**config.mk**
```make
export PLATFORM = ihp-sg13g2
export DESIGN_NAME = prog_timer_flat
export DESIGN_NICKNAME = d
export VERILOG_FILES = /design/src/rtl/prog_timer_if.sv /design/src/rtl/prog_timer.sv /design/src/flat_wrapper.sv
export SDC_FILE = /design/constraint.sdc
export NUM_CORES = 1
export LEC_CHECK = 0
export CORE_MARGIN = 18
export CORE_UTILIZATION = 45
export CTS_CLUSTER_DIAMETER = 120
export DETAILED_ROUTE_END_ITERATION = 10
export DONT_BUFFER_PORTS = 1
export GPL_ROUTABILITY_DRIVEN = 0
export GPL_TIMING_DRIVEN = 0
export PLACE_DENSITY = 0.69
export RECOVER_POWER = 25
export SYNTH_ARGS = -nofsm -noshare
export SYNTH_HDL_FRONTEND = slang
export SYNTH_SLANG_ARGS = --single-unit
export TNS_END_PERCENT = 5
```
**constraint.sdc**
```tcl
create_clock -name clock -period 1.6 [get_ports clock]
set_input_delay 0.16 -clock clock [delete_from_list [all_inputs] [get_ports clock]]
set_output_delay 0.16 -clock clock [all_outputs]
set_load 0.1 [all_outputs]
```
**src/rtl/prog_timer_if.sv**
```systemverilog
// Control and status bundle for prog_timer: commands toward the timer,
// count/status back to the controller.
interface prog_timer_if #(
    parameter int WIDTH = 4
) ();
    logic             start;
    logic             stop;
    logic             clear;
    logic             load;
    logic [WIDTH-1:0] load_value;
    logic             mode;
    logic [WIDTH-1:0] timer;
    logic             running;
    logic             expired;

    modport master (
        output start, stop, clear, load, load_value, mode,
        input  timer, running, expired
    );

    modport slave (
        input  start, stop, clear, load, load_value, mode,
        output timer, running, expired
    );
endinterface

```
**src/rtl/prog_timer.sv**
```systemverilog
// Programmable up/down tick timer with prescaler, optional auto-reload in
// down mode and a registered one-cycle expiry pulse.
module prog_timer #(
    parameter int TICK_DIV = 1000000,
    parameter int WIDTH    = 4,
    parameter bit RELOAD   = 1'b0
) (
    input  logic        clock,
    input  logic        reset,
    prog_timer_if.slave bus
);
    localparam int              PW       = $clog2(TICK_DIV);
    localparam logic [PW-1:0]   PRE_LAST = PW'(TICK_DIV - 1);
    localparam logic [PW-1:0]   PRE_ONE  = PW'(1);
    localparam logic [WIDTH-1:0] CNT_ONE = WIDTH'(1);
    localparam logic [WIDTH-1:0] CNT_MAX = '1;

    typedef enum logic [1:0] {IDLE, RUN, DONE} state_t;

    state_t           state_reg, state_next;
    logic [PW-1:0]    pre_reg, pre_next;
    logic [WIDTH-1:0] timer_reg, timer_next;
    logic [WIDTH-1:0] reload_reg, reload_next;
    logic             mode_reg, mode_next;
    logic             expired_reg, expired_next;
    logic             tick;

    assign tick = (state_reg == RUN) && (pre_reg == PRE_LAST);

    always_ff @(posedge clock or negedge reset) begin
        if (!reset) begin
            state_reg   <= IDLE;
            pre_reg     <= '0;
            timer_reg   <= '0;
            reload_reg  <= '0;
            mode_reg    <= 1'b0;
            expired_reg <= 1'b0;
        end else begin
            state_reg   <= state_next;
            pre_reg     <= pre_next;
            timer_reg   <= timer_next;
            reload_reg  <= reload_next;
            mode_reg    <= mode_next;
            expired_reg <= expired_next;
        end
    end

    // Control actions form one priority chain; any of them pre-empts a tick.
    always_comb begin
        state_next   = state_reg;
        pre_next     = pre_reg;
        timer_next   = timer_reg;
        reload_next  = reload_reg;
        mode_next    = mode_reg;
        expired_next = 1'b0;
        if (bus.clear) begin
            timer_next = '0;
            pre_next   = '0;
            state_next = IDLE;
        end else if (bus.load) begin
            timer_next  = bus.load_value;
            reload_next = bus.load_value;
            pre_next    = '0;
            state_next  = IDLE;
        end else if (bus.stop) begin
            if (state_reg == RUN) begin
                state_next = IDLE;
            end
        end else if (bus.start && (state_reg != RUN)) begin
            // A down count from zero has nothing to do, so it never starts.
            if (!(bus.mode && (timer_reg == '0))) begin
                mode_next  = bus.mode;
                state_next = RUN;
            end
        end else if (state_reg == RUN) begin
            if (tick) begin
                pre_next = '0;
                if (!mode_reg) begin
                    timer_next   = timer_reg + CNT_ONE;
                    expired_next = (timer_reg == CNT_MAX);
                end else if (timer_reg > CNT_ONE) begin
                    timer_next = timer_reg - CNT_ONE;
                end else begin
                    expired_next = 1'b1;
                    if (RELOAD && (reload_reg != '0)) begin
                        timer_next = reload_reg;
                    end else begin
                        timer_next = '0;
                        state_next = DONE;
                    end
                end
            end else begin
                pre_next = pre_reg + PRE_ONE;
            end
        end
    end

    assign bus.timer   = timer_reg;
    assign bus.running = (state_reg == RUN);
    assign bus.expired = expired_reg;
endmodule

```
**src/flat_wrapper.sv**
```systemverilog
// flat-port wrapper written by rule: the top's interface ports become plain ports
module prog_timer_flat 
#(
    parameter int TICK_DIV = 1000000,
    parameter int WIDTH    = 4,
    parameter bit RELOAD   = 1'b0
)
  (clock, reset, bus_start, bus_stop, bus_clear, bus_load, bus_load_value, bus_mode, bus_timer, bus_running, bus_expired);
  prog_timer_if #(.WIDTH(WIDTH)) bus_i ();
  input  logic clock;
  input  logic reset;
  input wire logic [$bits(bus_i.start)-1:0] bus_start;
  input wire logic [$bits(bus_i.stop)-1:0] bus_stop;
  input wire logic [$bits(bus_i.clear)-1:0] bus_clear;
  input wire logic [$bits(bus_i.load)-1:0] bus_load;
  input wire logic [$bits(bus_i.load_value)-1:0] bus_load_value;
  input wire logic [$bits(bus_i.mode)-1:0] bus_mode;
  output wire logic [$bits(bus_i.timer)-1:0] bus_timer;
  output wire logic [$bits(bus_i.running)-1:0] bus_running;
  output wire logic [$bits(bus_i.expired)-1:0] bus_expired;
  assign bus_i.start = bus_start;
  assign bus_i.stop = bus_stop;
  assign bus_i.clear = bus_clear;
  assign bus_i.load = bus_load;
  assign bus_i.load_value = bus_load_value;
  assign bus_i.mode = bus_mode;
  assign bus_timer = bus_i.timer;
  assign bus_running = bus_i.running;
  assign bus_expired = bus_i.expired;
  prog_timer #(.TICK_DIV(TICK_DIV), .WIDTH(WIDTH), .RELOAD(RELOAD)) u_core (.clock(clock), .reset(reset), .bus(bus_i));
endmodule
```
==> results of run 1 <==
## worst max-delay path, delay by kind of cell (launching register included)
family,cells,cell delay [ps]
and+or+nand+nor,3,690
AOI/OAI and AO/OA,2,180
buffers and inverters,1,280
DFF,1,180
## cells in the mapped netlist, types with 4 or more instances
master,count
dfrbpq_1,28
nor3_1,6
nor2_1,22
nand3_1,14
nor2b_1,7
inv_1,10
o21ai_1,12
nand2_1,12
nand4_1,11
buf_1,5
and3_1,7
a21oi_1,16
xor2_1,9
nand2b_1,7
and4_1,4
## cells in the final DEF (no fill, tap or decap), drive strengths merged, types with 7 or more instances in the layout
master	n
dfrbpq	28
nor2	22
buf	19
a21oi	18
nand3	14
nand2	12
o21ai	12
nand4	11
inv	10
xor2	9
and3	8
nand2b	7
nor2b	7
nor3	7
## repair_timing
| action | in CTS | in global routing |
|---|---|---|
| pin swaps | 0 | 1 |
| endpoints found under the setup margin | 1 | 4 |
| gates resized for setup | 1 | 1 |
| setup buffers | 0 | 1 |
## metrics by stage
stage / setup TNS, ps / utilization, % / hold WS, ps / worst slack [ps] / instance area (sq um)
2_1_floorplan: 0 / - / 220.7 / 256.6 / 3019
3_3_place_gp: -57.29 / 46.61 / 248.8 / -57.29 / 3019
3_5_place_dp: -56.16 / 47.28 / 248.0 / -56.16 / 3063
4_1_cts: 0 / 48.43 / 40.08 / 93.22 / 3137
5_1_grt: 0 / 48.82 / 14.62 / 12.38 / 3163
6_report: 0 / 48.82 / 27.59 / 136.2 / 3163
## report_power, final
group          total, mW  internal, mW  switching (mW)
combinational     0.0687        0.0283          0.0404
sequential         0.995         0.959          0.0365
clock              0.250         0.116           0.134
total               1.31          1.10           0.211
## cell families (layout without fill, tap and decap cells)
family | Yosys count | count (layout)
AOI/OAI and AO/OA | 35 | 35
xor gates and xnor gates | 12 | 12
buffers and inverters | 17 | 29
DFF | 28 | 28
muxes | 2 | 2
and+or+nand+nor | 102 | 102
## worst max path at each step
stage,endpoint,slack (ps),depth (start not counted)
2_1_floorplan,u_core.pre_reg[14]$_DFFE_PN0P_,260,6
4_1_cts,u_core.bus.expired$_DFF_PN0_,90,6
5_1_grt,u_core.pre_reg[14]$_DFFE_PN0P_,10,6
6_report,u_core.pre_reg[14]$_DFFE_PN0P_,140,6
3_3_place_gp,u_core.pre_reg[14]$_DFFE_PN0P_,-60,6
3_5_place_dp,u_core.pre_reg[14]$_DFFE_PN0P_,-60,6
## cell type report
cell class              count  area, sq um
inverters                  10        56.25
fillers                   397         3315
clock buffers               5        72.58
flip-flops and latches     28         1372
repair buffers              7        58.06
multi-input cells         151         1535
plain buffers               7        68.95
## per-layer routing
layer / wire length, microns / part of all wire (%) / GRT usage (%)
Metal5: 0 / 0 / 0
Metal4: 95 / 1.9 / 0
Metal3: 2265 / 46 / 8.252
Metal2: 2609 / 52 / 13.07
==> impl_metrics.env, run 1 <==
export IMPL_crit_top_cell="nand2b_1"
export IMPL_yosys_area_share_simple_pct=32.03
export IMPL_tap_cells=0
export IMPL_layout_nets=221
export IMPL_grt_max_degree=29
export IMPL_grt_pass1_vias=1423
export IMPL_post_drt_wl_per_cell_microns=23.89
export IMPL_rows=21
export IMPL_vias_per_cell=6.659
export IMPL_synth_area_sq_um=3019
export IMPL_tightest_slew_ps=541.7
export IMPL_track_usage_pct=5.180
export IMPL_largest_reg_flops=20
export IMPL_wl_microns=4970
export IMPL_synthXorXnorAreaFrac_pct=5.769
export IMPL_ios=17
export IMPL_final_cells=208
export IMPL_clk_latency_ps=190
export IMPL_startpoint="u_core.state_reg[1]$_DFFE_PN0P_"
export IMPL_cts_max_level=2
export IMPL_finalSetupViolCount=0
export IMPL_post_route_period_util_pct=91.49
export IMPL_ant_nets=0
export IMPL_die_h_microns=117.9
export IMPL_r2r_end="u_core.pre_reg[14]$_DFFE_PN0P_"
export IMPL_criticalPathCategory="register to register"
export IMPL_syn2layout_area_growth_pct=4.748
export IMPL_cpMaxStageDelayCell="inv_2"
export IMPL_run_status="finished, final reports clean"
export IMPL_worstHoldStart="bus_stop"
export IMPL_synth_compound_area_share_pct=11.48
export IMPL_vias=1385
export IMPL_end_kind="register"
export IMPL_drt_iter0_drc=83
export IMPL_numCtsBuffers=5
export IMPL_worstReg2RegStart="u_core.state_reg[1]$_DFFE_PN0P_"
export IMPL_antenna_found_initial=0
export IMPL_hold_class="input pin to register"
export IMPL_yosysWarnings=1
export IMPL_crit_path_max_fanout=7
export IMPL_die_w_microns=117.9
export IMPL_hpwl_microns=3744
export IMPL_max_cap_violations=0
export IMPL_hold_end="u_core.bus.expired$_DFF_PN0_"
export IMPL_synth_comb_area_leader="simple AND/OR/NAND/NOR gates"
export IMPL_min_period_ps=1464
export IMPL_muxShareOfSynthArea_pct=1.202
export IMPL_start_kind="register"
export IMPL_drv_fanout=0
export IMPL_syn_inst=196
export IMPL_core_area_sq_um=6477
export IMPL_reg2reg_slack_ps=140
export IMPL_critPathArrivalTime_ps=1530
export IMPL_dp_cells=202
export IMPL_grt_overflow_total=0
export IMPL_start_util_pct=46.61
export IMPL_tritoncts="built"
export IMPL_drc=0
export IMPL_slew_viol_final=0
export IMPL_synth_top_cells_by_area="dfrbpq_1, nor2_1, a21oi_1"
export IMPL_clock_sinks=28
export IMPL_clockBufferDepth=2
export IMPL_synthDominantCellAreaShare_pct=45.43
export IMPL_drive_gt1_share_pct=7.212
export IMPL_p_per_area_nw_per_um2=415.3
export IMPL_ctsHoldBuffers=0
export IMPL_cts_root_buffer="buf_4"
export IMPL_fmax_mhz=683.1
export IMPL_relSlewSlack_pct=78.40
export IMPL_synth_area_leader_cell="dfrbpq_1"
export IMPL_portBuffers=0
export IMPL_n_antenna_cell=0
export IMPL_cts_clk_slew_worst_paths_ps=50
export IMPL_synth_cell_types=31
export IMPL_syn_nets=207
export IMPL_synth_yosys_seq_area_share_pct=45.43
export IMPL_ff2ff_path_depth=6
export IMPL_avgSynthCellArea_sq_um=15.40
export IMPL_hold_violations=0
export IMPL_power_mw=1.314
export IMPL_hold_depth=1
export IMPL_ys_ff_latch=28
export IMPL_critPathRequiredTime_ps=1670
export IMPL_rsz0062_at_grt="false"
export IMPL_cellLeakagePower_nw=215.5
export IMPL_grt_pass1_wl_microns=8280
export IMPL_ir_drop_mv=3.287
export IMPL_cp_cell_sequence="nand2b_1 > inv_2 > nand2b_1 > nor4_1 > a22oi_1 > a21oi_1"
export IMPL_dieArea_sq_um=13900
export IMPL_fin_skew_ps=1.839
export IMPL_firstDrtPassIters=4
export IMPL_max_stage_delay_ps=280
export IMPL_synth_ff_type="dfrbpq_1"
No activity file was read; power rests on OpenSTA's default activity.
==> run 2, diff against run 1 <==
- CORE_UTILIZATION: 45 -> 50
- MAX_ROUTING_LAYER: not set -> Metal4
- PLACE_DENSITY: 0.69 -> 0.75
==> impl_metrics.env, run 2 (same netlist as run 1, synthesis figures left out) <==
export IMPL_clk_latency_ps=190
export IMPL_portBuffers=0
export IMPL_hold_class="input pin to register"
export IMPL_drive_gt1_share_pct=6.731
export IMPL_finish_utilization_pct=54.01
export IMPL_grt_overflow_total=0
export IMPL_vias_per_cell=7.149
export IMPL_cp_cell_sequence="nand2b_1 > nor4_2 > and3_1 > buf_8 > mux2_1 > a21oi_2"
export IMPL_crit_path_max_fanout=7
export IMPL_ff2ff_path_depth=6
export IMPL_dp_cells=202
export IMPL_vias=1487
export IMPL_start_kind="register"
export IMPL_hold_depth=1
export IMPL_path_buf_inv=1
export IMPL_final_cell_mix="dfrbpq_1, nor2_1, a21oi_1"
export IMPL_finalSetupViolCount=0
export IMPL_max_stage_delay_ps=340
export IMPL_post_drt_wl_per_cell_microns=26.07
export IMPL_layout_nets=221
export IMPL_ir_drop_mv=2.210
export IMPL_grt_pass1_vias=1446
export IMPL_start_util_pct=51.68
export IMPL_fillCellCount=328
export IMPL_slew_viol_final=0
export IMPL_cts_root_buffer="buf_4"
export IMPL_rsz0062_at_grt="false"
export IMPL_clockBufferDepth=2
export IMPL_cts_max_level=2
export IMPL_timing_critical_path_depth=6
export IMPL_fmax_mhz=692.9
export IMPL_core_area_sq_um=5842
export IMPL_critPathRequiredTime_ps=1670
export IMPL_tritoncts="built"
export IMPL_post_route_period_util_pct=90.21
export IMPL_wl_microns=5423
export IMPL_reg2reg_slack_ps=160
export IMPL_power_mw=1.323
export IMPL_ios=17
export IMPL_drv_fanout=0
export IMPL_syn2layout_area_growth_pct=4.507
export IMPL_min_period_ps=1443
export IMPL_cpMaxStageDelayCell="nor4_2"
export IMPL_hpwl_microns=4102
export IMPL_p_per_area_nw_per_um2=419.2
export IMPL_setup_ws_ps=156.7
export IMPL_die_h_microns=113.7
export IMPL_dieArea_sq_um=12930
export IMPL_hold_ws_ps=26.63
export IMPL_multi_input_area_sq_um=1524
export IMPL_seqCellArea_sq_um=1372
export IMPL_crit_family="simple AND/OR/NAND/NOR gates"
export IMPL_layout_commonest_cell="dfrbpq_1"
export IMPL_grt_max_degree=29
export IMPL_drc=0
export IMPL_drt_iter0_drc=98
export IMPL_grt_pass1_wl_microns=8913
export IMPL_hold_violations=0
export IMPL_largest_reg_flops=20
export IMPL_relSlewSlack_pct=78.15
export IMPL_post_place_ws_ps=-55.90
export IMPL_end_kind="register"
export IMPL_cellLeakagePower_nw=178.8
export IMPL_n_antenna_cell=0
export IMPL_run_status="finished, final reports clean"
export IMPL_critPathArrivalTime_ps=1520
export IMPL_antenna_found_initial=0
export IMPL_criticalPathCategory="register to register"
export IMPL_final_cells=208
export IMPL_numCtsBuffers=5
export IMPL_tap_cells=0
export IMPL_max_cap_violations=0
export IMPL_rows=20
export IMPL_clock_sinks=28
export IMPL_fin_skew_ps=4.118
export IMPL_die_w_microns=113.7
export IMPL_ant_nets=0
export IMPL_ctsHoldBuffers=0
export IMPL_track_usage_pct=8.565
export IMPL_cts_clk_slew_worst_paths_ps=50
export IMPL_tightest_slew_ps=547.8
export IMPL_firstDrtPassIters=4
==> run 2: metrics by stage <==
step / cell area [sq um] / setup TNS [ps]
after global placement: 3019 / -20.86
after detailed placement: 3063 / -55.90
after CTS: 3137 / 0
final: 3155 / 0
after global routing: 3155 / 0
after floorplan: 3019 / 0
==> run 2: path summary, 6_finish.rpt <==
| check | end | startpoint |
|---|---|---|
| min in group asynchronous | u_core.pre_reg[18]$_DFFE_PN0P_ | reset |
| max in group asynchronous | u_core.pre_reg[1]$_DFFE_PN0P_ | reset |
| worst max register to register | u_core.bus.timer[1]$_DFFE_PN0P_ | u_core.state_reg[1]$_DFFE_PN0P_ |
| worst max-delay path | u_core.bus.timer[1]$_DFFE_PN0P_ | u_core.state_reg[1]$_DFFE_PN0P_ |
| worst min register to register | u_core.state_reg[1]$_DFFE_PN0P_ | u_core.state_reg[1]$_DFFE_PN0P_ |
| worst min-delay path | u_core.bus.expired$_DFF_PN0_ | bus_stop |
==> run 2: layout make-up <==
| cell class | instances | share of cell area, % |
|---|---|---|
| Multi-Input combinational cell | 151 | 48.30 |
| Sequential cell | 28 | 43.47 |
| Clock buffer | 5 | 2.300 |
| Buffer | 7 | 2.185 |
| Inverter | 10 | 1.898 |
| Timing Repair Buffer | 7 | 1.840 |
==> run 2: repair_timing <==
item / 4_1_cts / 5_1_grt
resized for setup: 1 / 1
endpoints found under the setup margin: 1 / 5
setup buffers: 0 / 1
pin swaps: 0 / 0
==> run 2: routing by layer <==
layer,vias to the layer above,GRT usage [%],wire length [microns]
Metal1,740,-,-
Metal2,684,16.34,2826
Metal3,63,9.164,2295
Metal4,0,0,301
Metal5,-,-,0
==> run 2: power breakdown <==
group / switching [mW] / internal [mW]
sequential: 0.0369 / 0.958
clock: 0.139 / 0.116
combinational: 0.0436 / 0.0284
total: 0.220 / 1.10
==> run 3, diff against run 2 <==
- GPL_TIMING_DRIVEN: 0 -> 1
- clock period: 1.6 -> 1.65 ns (I/O delays scaled with it)
==> impl_metrics.env, run 3 (same netlist as run 1, synthesis figures left out) <==
export IMPL_n_antenna_cell=0
export IMPL_fmax_mhz=688.6
export IMPL_vias_per_cell=6.924
export IMPL_clockBufferDepth=2
export IMPL_slew_viol_final=0
export IMPL_vias=1454
export IMPL_critPathRequiredTime_ps=1720
export IMPL_hpwl_microns=3878
export IMPL_layout_nets=223
export IMPL_die_h_microns=113.7
export IMPL_cts_root_buffer="buf_4"
export IMPL_die_w_microns=113.7
export IMPL_ctsHoldBuffers=0
export IMPL_finish_utilization_pct=53.79
export IMPL_ctsResizeCount=0
export IMPL_rsz0062_at_grt="false"
export IMPL_drv_fanout=0
export IMPL_drc=0
export IMPL_largest_reg_flops=20
export IMPL_hold_ws_ps=31.15
export IMPL_drive_gt1_share_pct=5.714
export IMPL_cts_clk_slew_worst_paths_ps=50
export IMPL_cellLeakagePower_nw=178.4
export IMPL_syn2layout_area_growth_pct=4.086
export IMPL_finalSetupTns_ps=0
export IMPL_drt_metal2_wl_microns=2689
export IMPL_wl_metal4_microns=132
export IMPL_tritoncts="built"
export IMPL_layout_commonest_cell="dfrbpq_1"
export IMPL_antenna_found_initial=0
export IMPL_min_period_ps=1452
export IMPL_run_status="finished, final reports clean"
export IMPL_track_usage_pct=8.213
export IMPL_numCtsBuffers=5
export IMPL_fin_skew_ps=3.668
export IMPL_power_mw=1.287
export IMPL_core_area_sq_um=5842
export IMPL_metal3WireLength_microns=2205
export IMPL_ios=17
export IMPL_hold_violations=0
export IMPL_ir_drop_mv=2.162
export IMPL_end_kind="register"
export IMPL_tap_cells=0
export IMPL_dieArea_sq_um=12930
export IMPL_post_drt_wl_per_cell_microns=23.94
export IMPL_relSlewSlack_pct=82.51
export IMPL_cts_max_level=2
export IMPL_critPathArrivalTime_ps=1520
export IMPL_grt_overflow_total=0
export IMPL_postLayoutCellArea_sq_um=3143
export IMPL_drt_iter0_drc=96
export IMPL_firstDrtPassIters=4
export IMPL_finalSetupViolCount=0
export IMPL_criticalPathCategory="register to register"
export IMPL_max_cap_violations=0
export IMPL_grt_pass1_vias=1489
export IMPL_start_util_pct=51.68
export IMPL_maxUsedRoutingLayer="Metal4"
export IMPL_hold_class="input pin to register"
export IMPL_clock_sinks=28
export IMPL_post_route_period_util_pct=88.02
export IMPL_ant_nets=0
export IMPL_grt_max_degree=29
export IMPL_final_cells=210
export IMPL_post_place_ws_ps=226.1
export IMPL_crit_path_max_fanout=8
export IMPL_rows=20
export IMPL_portBuffers=0
export IMPL_clk_latency_ps=190
export IMPL_start_kind="register"
export IMPL_dp_cells=205
export IMPL_tightest_slew_ps=438.6
export IMPL_wl_microns=5027
export IMPL_cts_setup_buffers=0
export IMPL_p_per_area_nw_per_um2=409.6
export IMPL_final_cell_mix="dfrbpq_1, nor2_1, a21oi_1"
export IMPL_setup_ws_ps=197.7
export IMPL_grt_pass1_wl_microns=8618
export IMPL_postPlaceCellArea_sq_um=3070
==> run 3: worst max-delay path, cell delays in order (launching register included) <==
cell and delay (ps):
dfrbpq_1 230, nand4_1 260, nor3_2 250, buf_2 180
nand3_1 160, or3_1 180, a21oi_1 70
==> run 3: power breakdown <==
| part | internal [mW] | switching (mW) | total, mW |
|---|---|---|---|
| clock network | 0.112 | 0.141 | 0.254 |
| registers | 0.929 | 0.0125 | 0.941 |
| logic | 0.0289 | 0.0635 | 0.0924 |
==> run 3: layout make-up <==
class	instances	area, sq um
sequential	28	1372
timing repair buffer	16	119.8
fill	328	2700
inverter	10	54.43
multi-input combinational	151	1524
clock buffer	5	72.58
==> run 3: per-layer routing <==
| metal | vias to the layer above | GRT usage, % |
|---|---|---|
| Metal1 | 744 | - |
| Metal2 | 680 | 15.40 |
| Metal3 | 30 | 8.992 |
| Metal4 | 0 | 0 |
| Metal5 | - | - |
==> run 3: final timing paths <==
| kind | cells after the start | slack (ps) | endpoint | startpoint |
|---|---|---|---|---|
| max in group asynchronous | 0 | 1560 | u_core.mode_reg$_DFFE_PN0P_ | reset |
| worst max-delay path | 6 | 200 | u_core.pre_reg[15]$_DFFE_PN0P_ | u_core.pre_reg[3]$_DFFE_PN0P_ |
| worst max register to register | 6 | 200 | u_core.pre_reg[15]$_DFFE_PN0P_ | u_core.pre_reg[3]$_DFFE_PN0P_ |
| min in group asynchronous | 0 | 70 | u_core.pre_reg[10]$_DFFE_PN0P_ | reset |
| worst min-delay path | 1 | 30 | u_core.bus.expired$_DFF_PN0_ | bus_stop |
| worst min register to register | 2 | 310 | u_core.pre_reg[19]$_DFFE_PN0P_ | u_core.pre_reg[19]$_DFFE_PN0P_ |
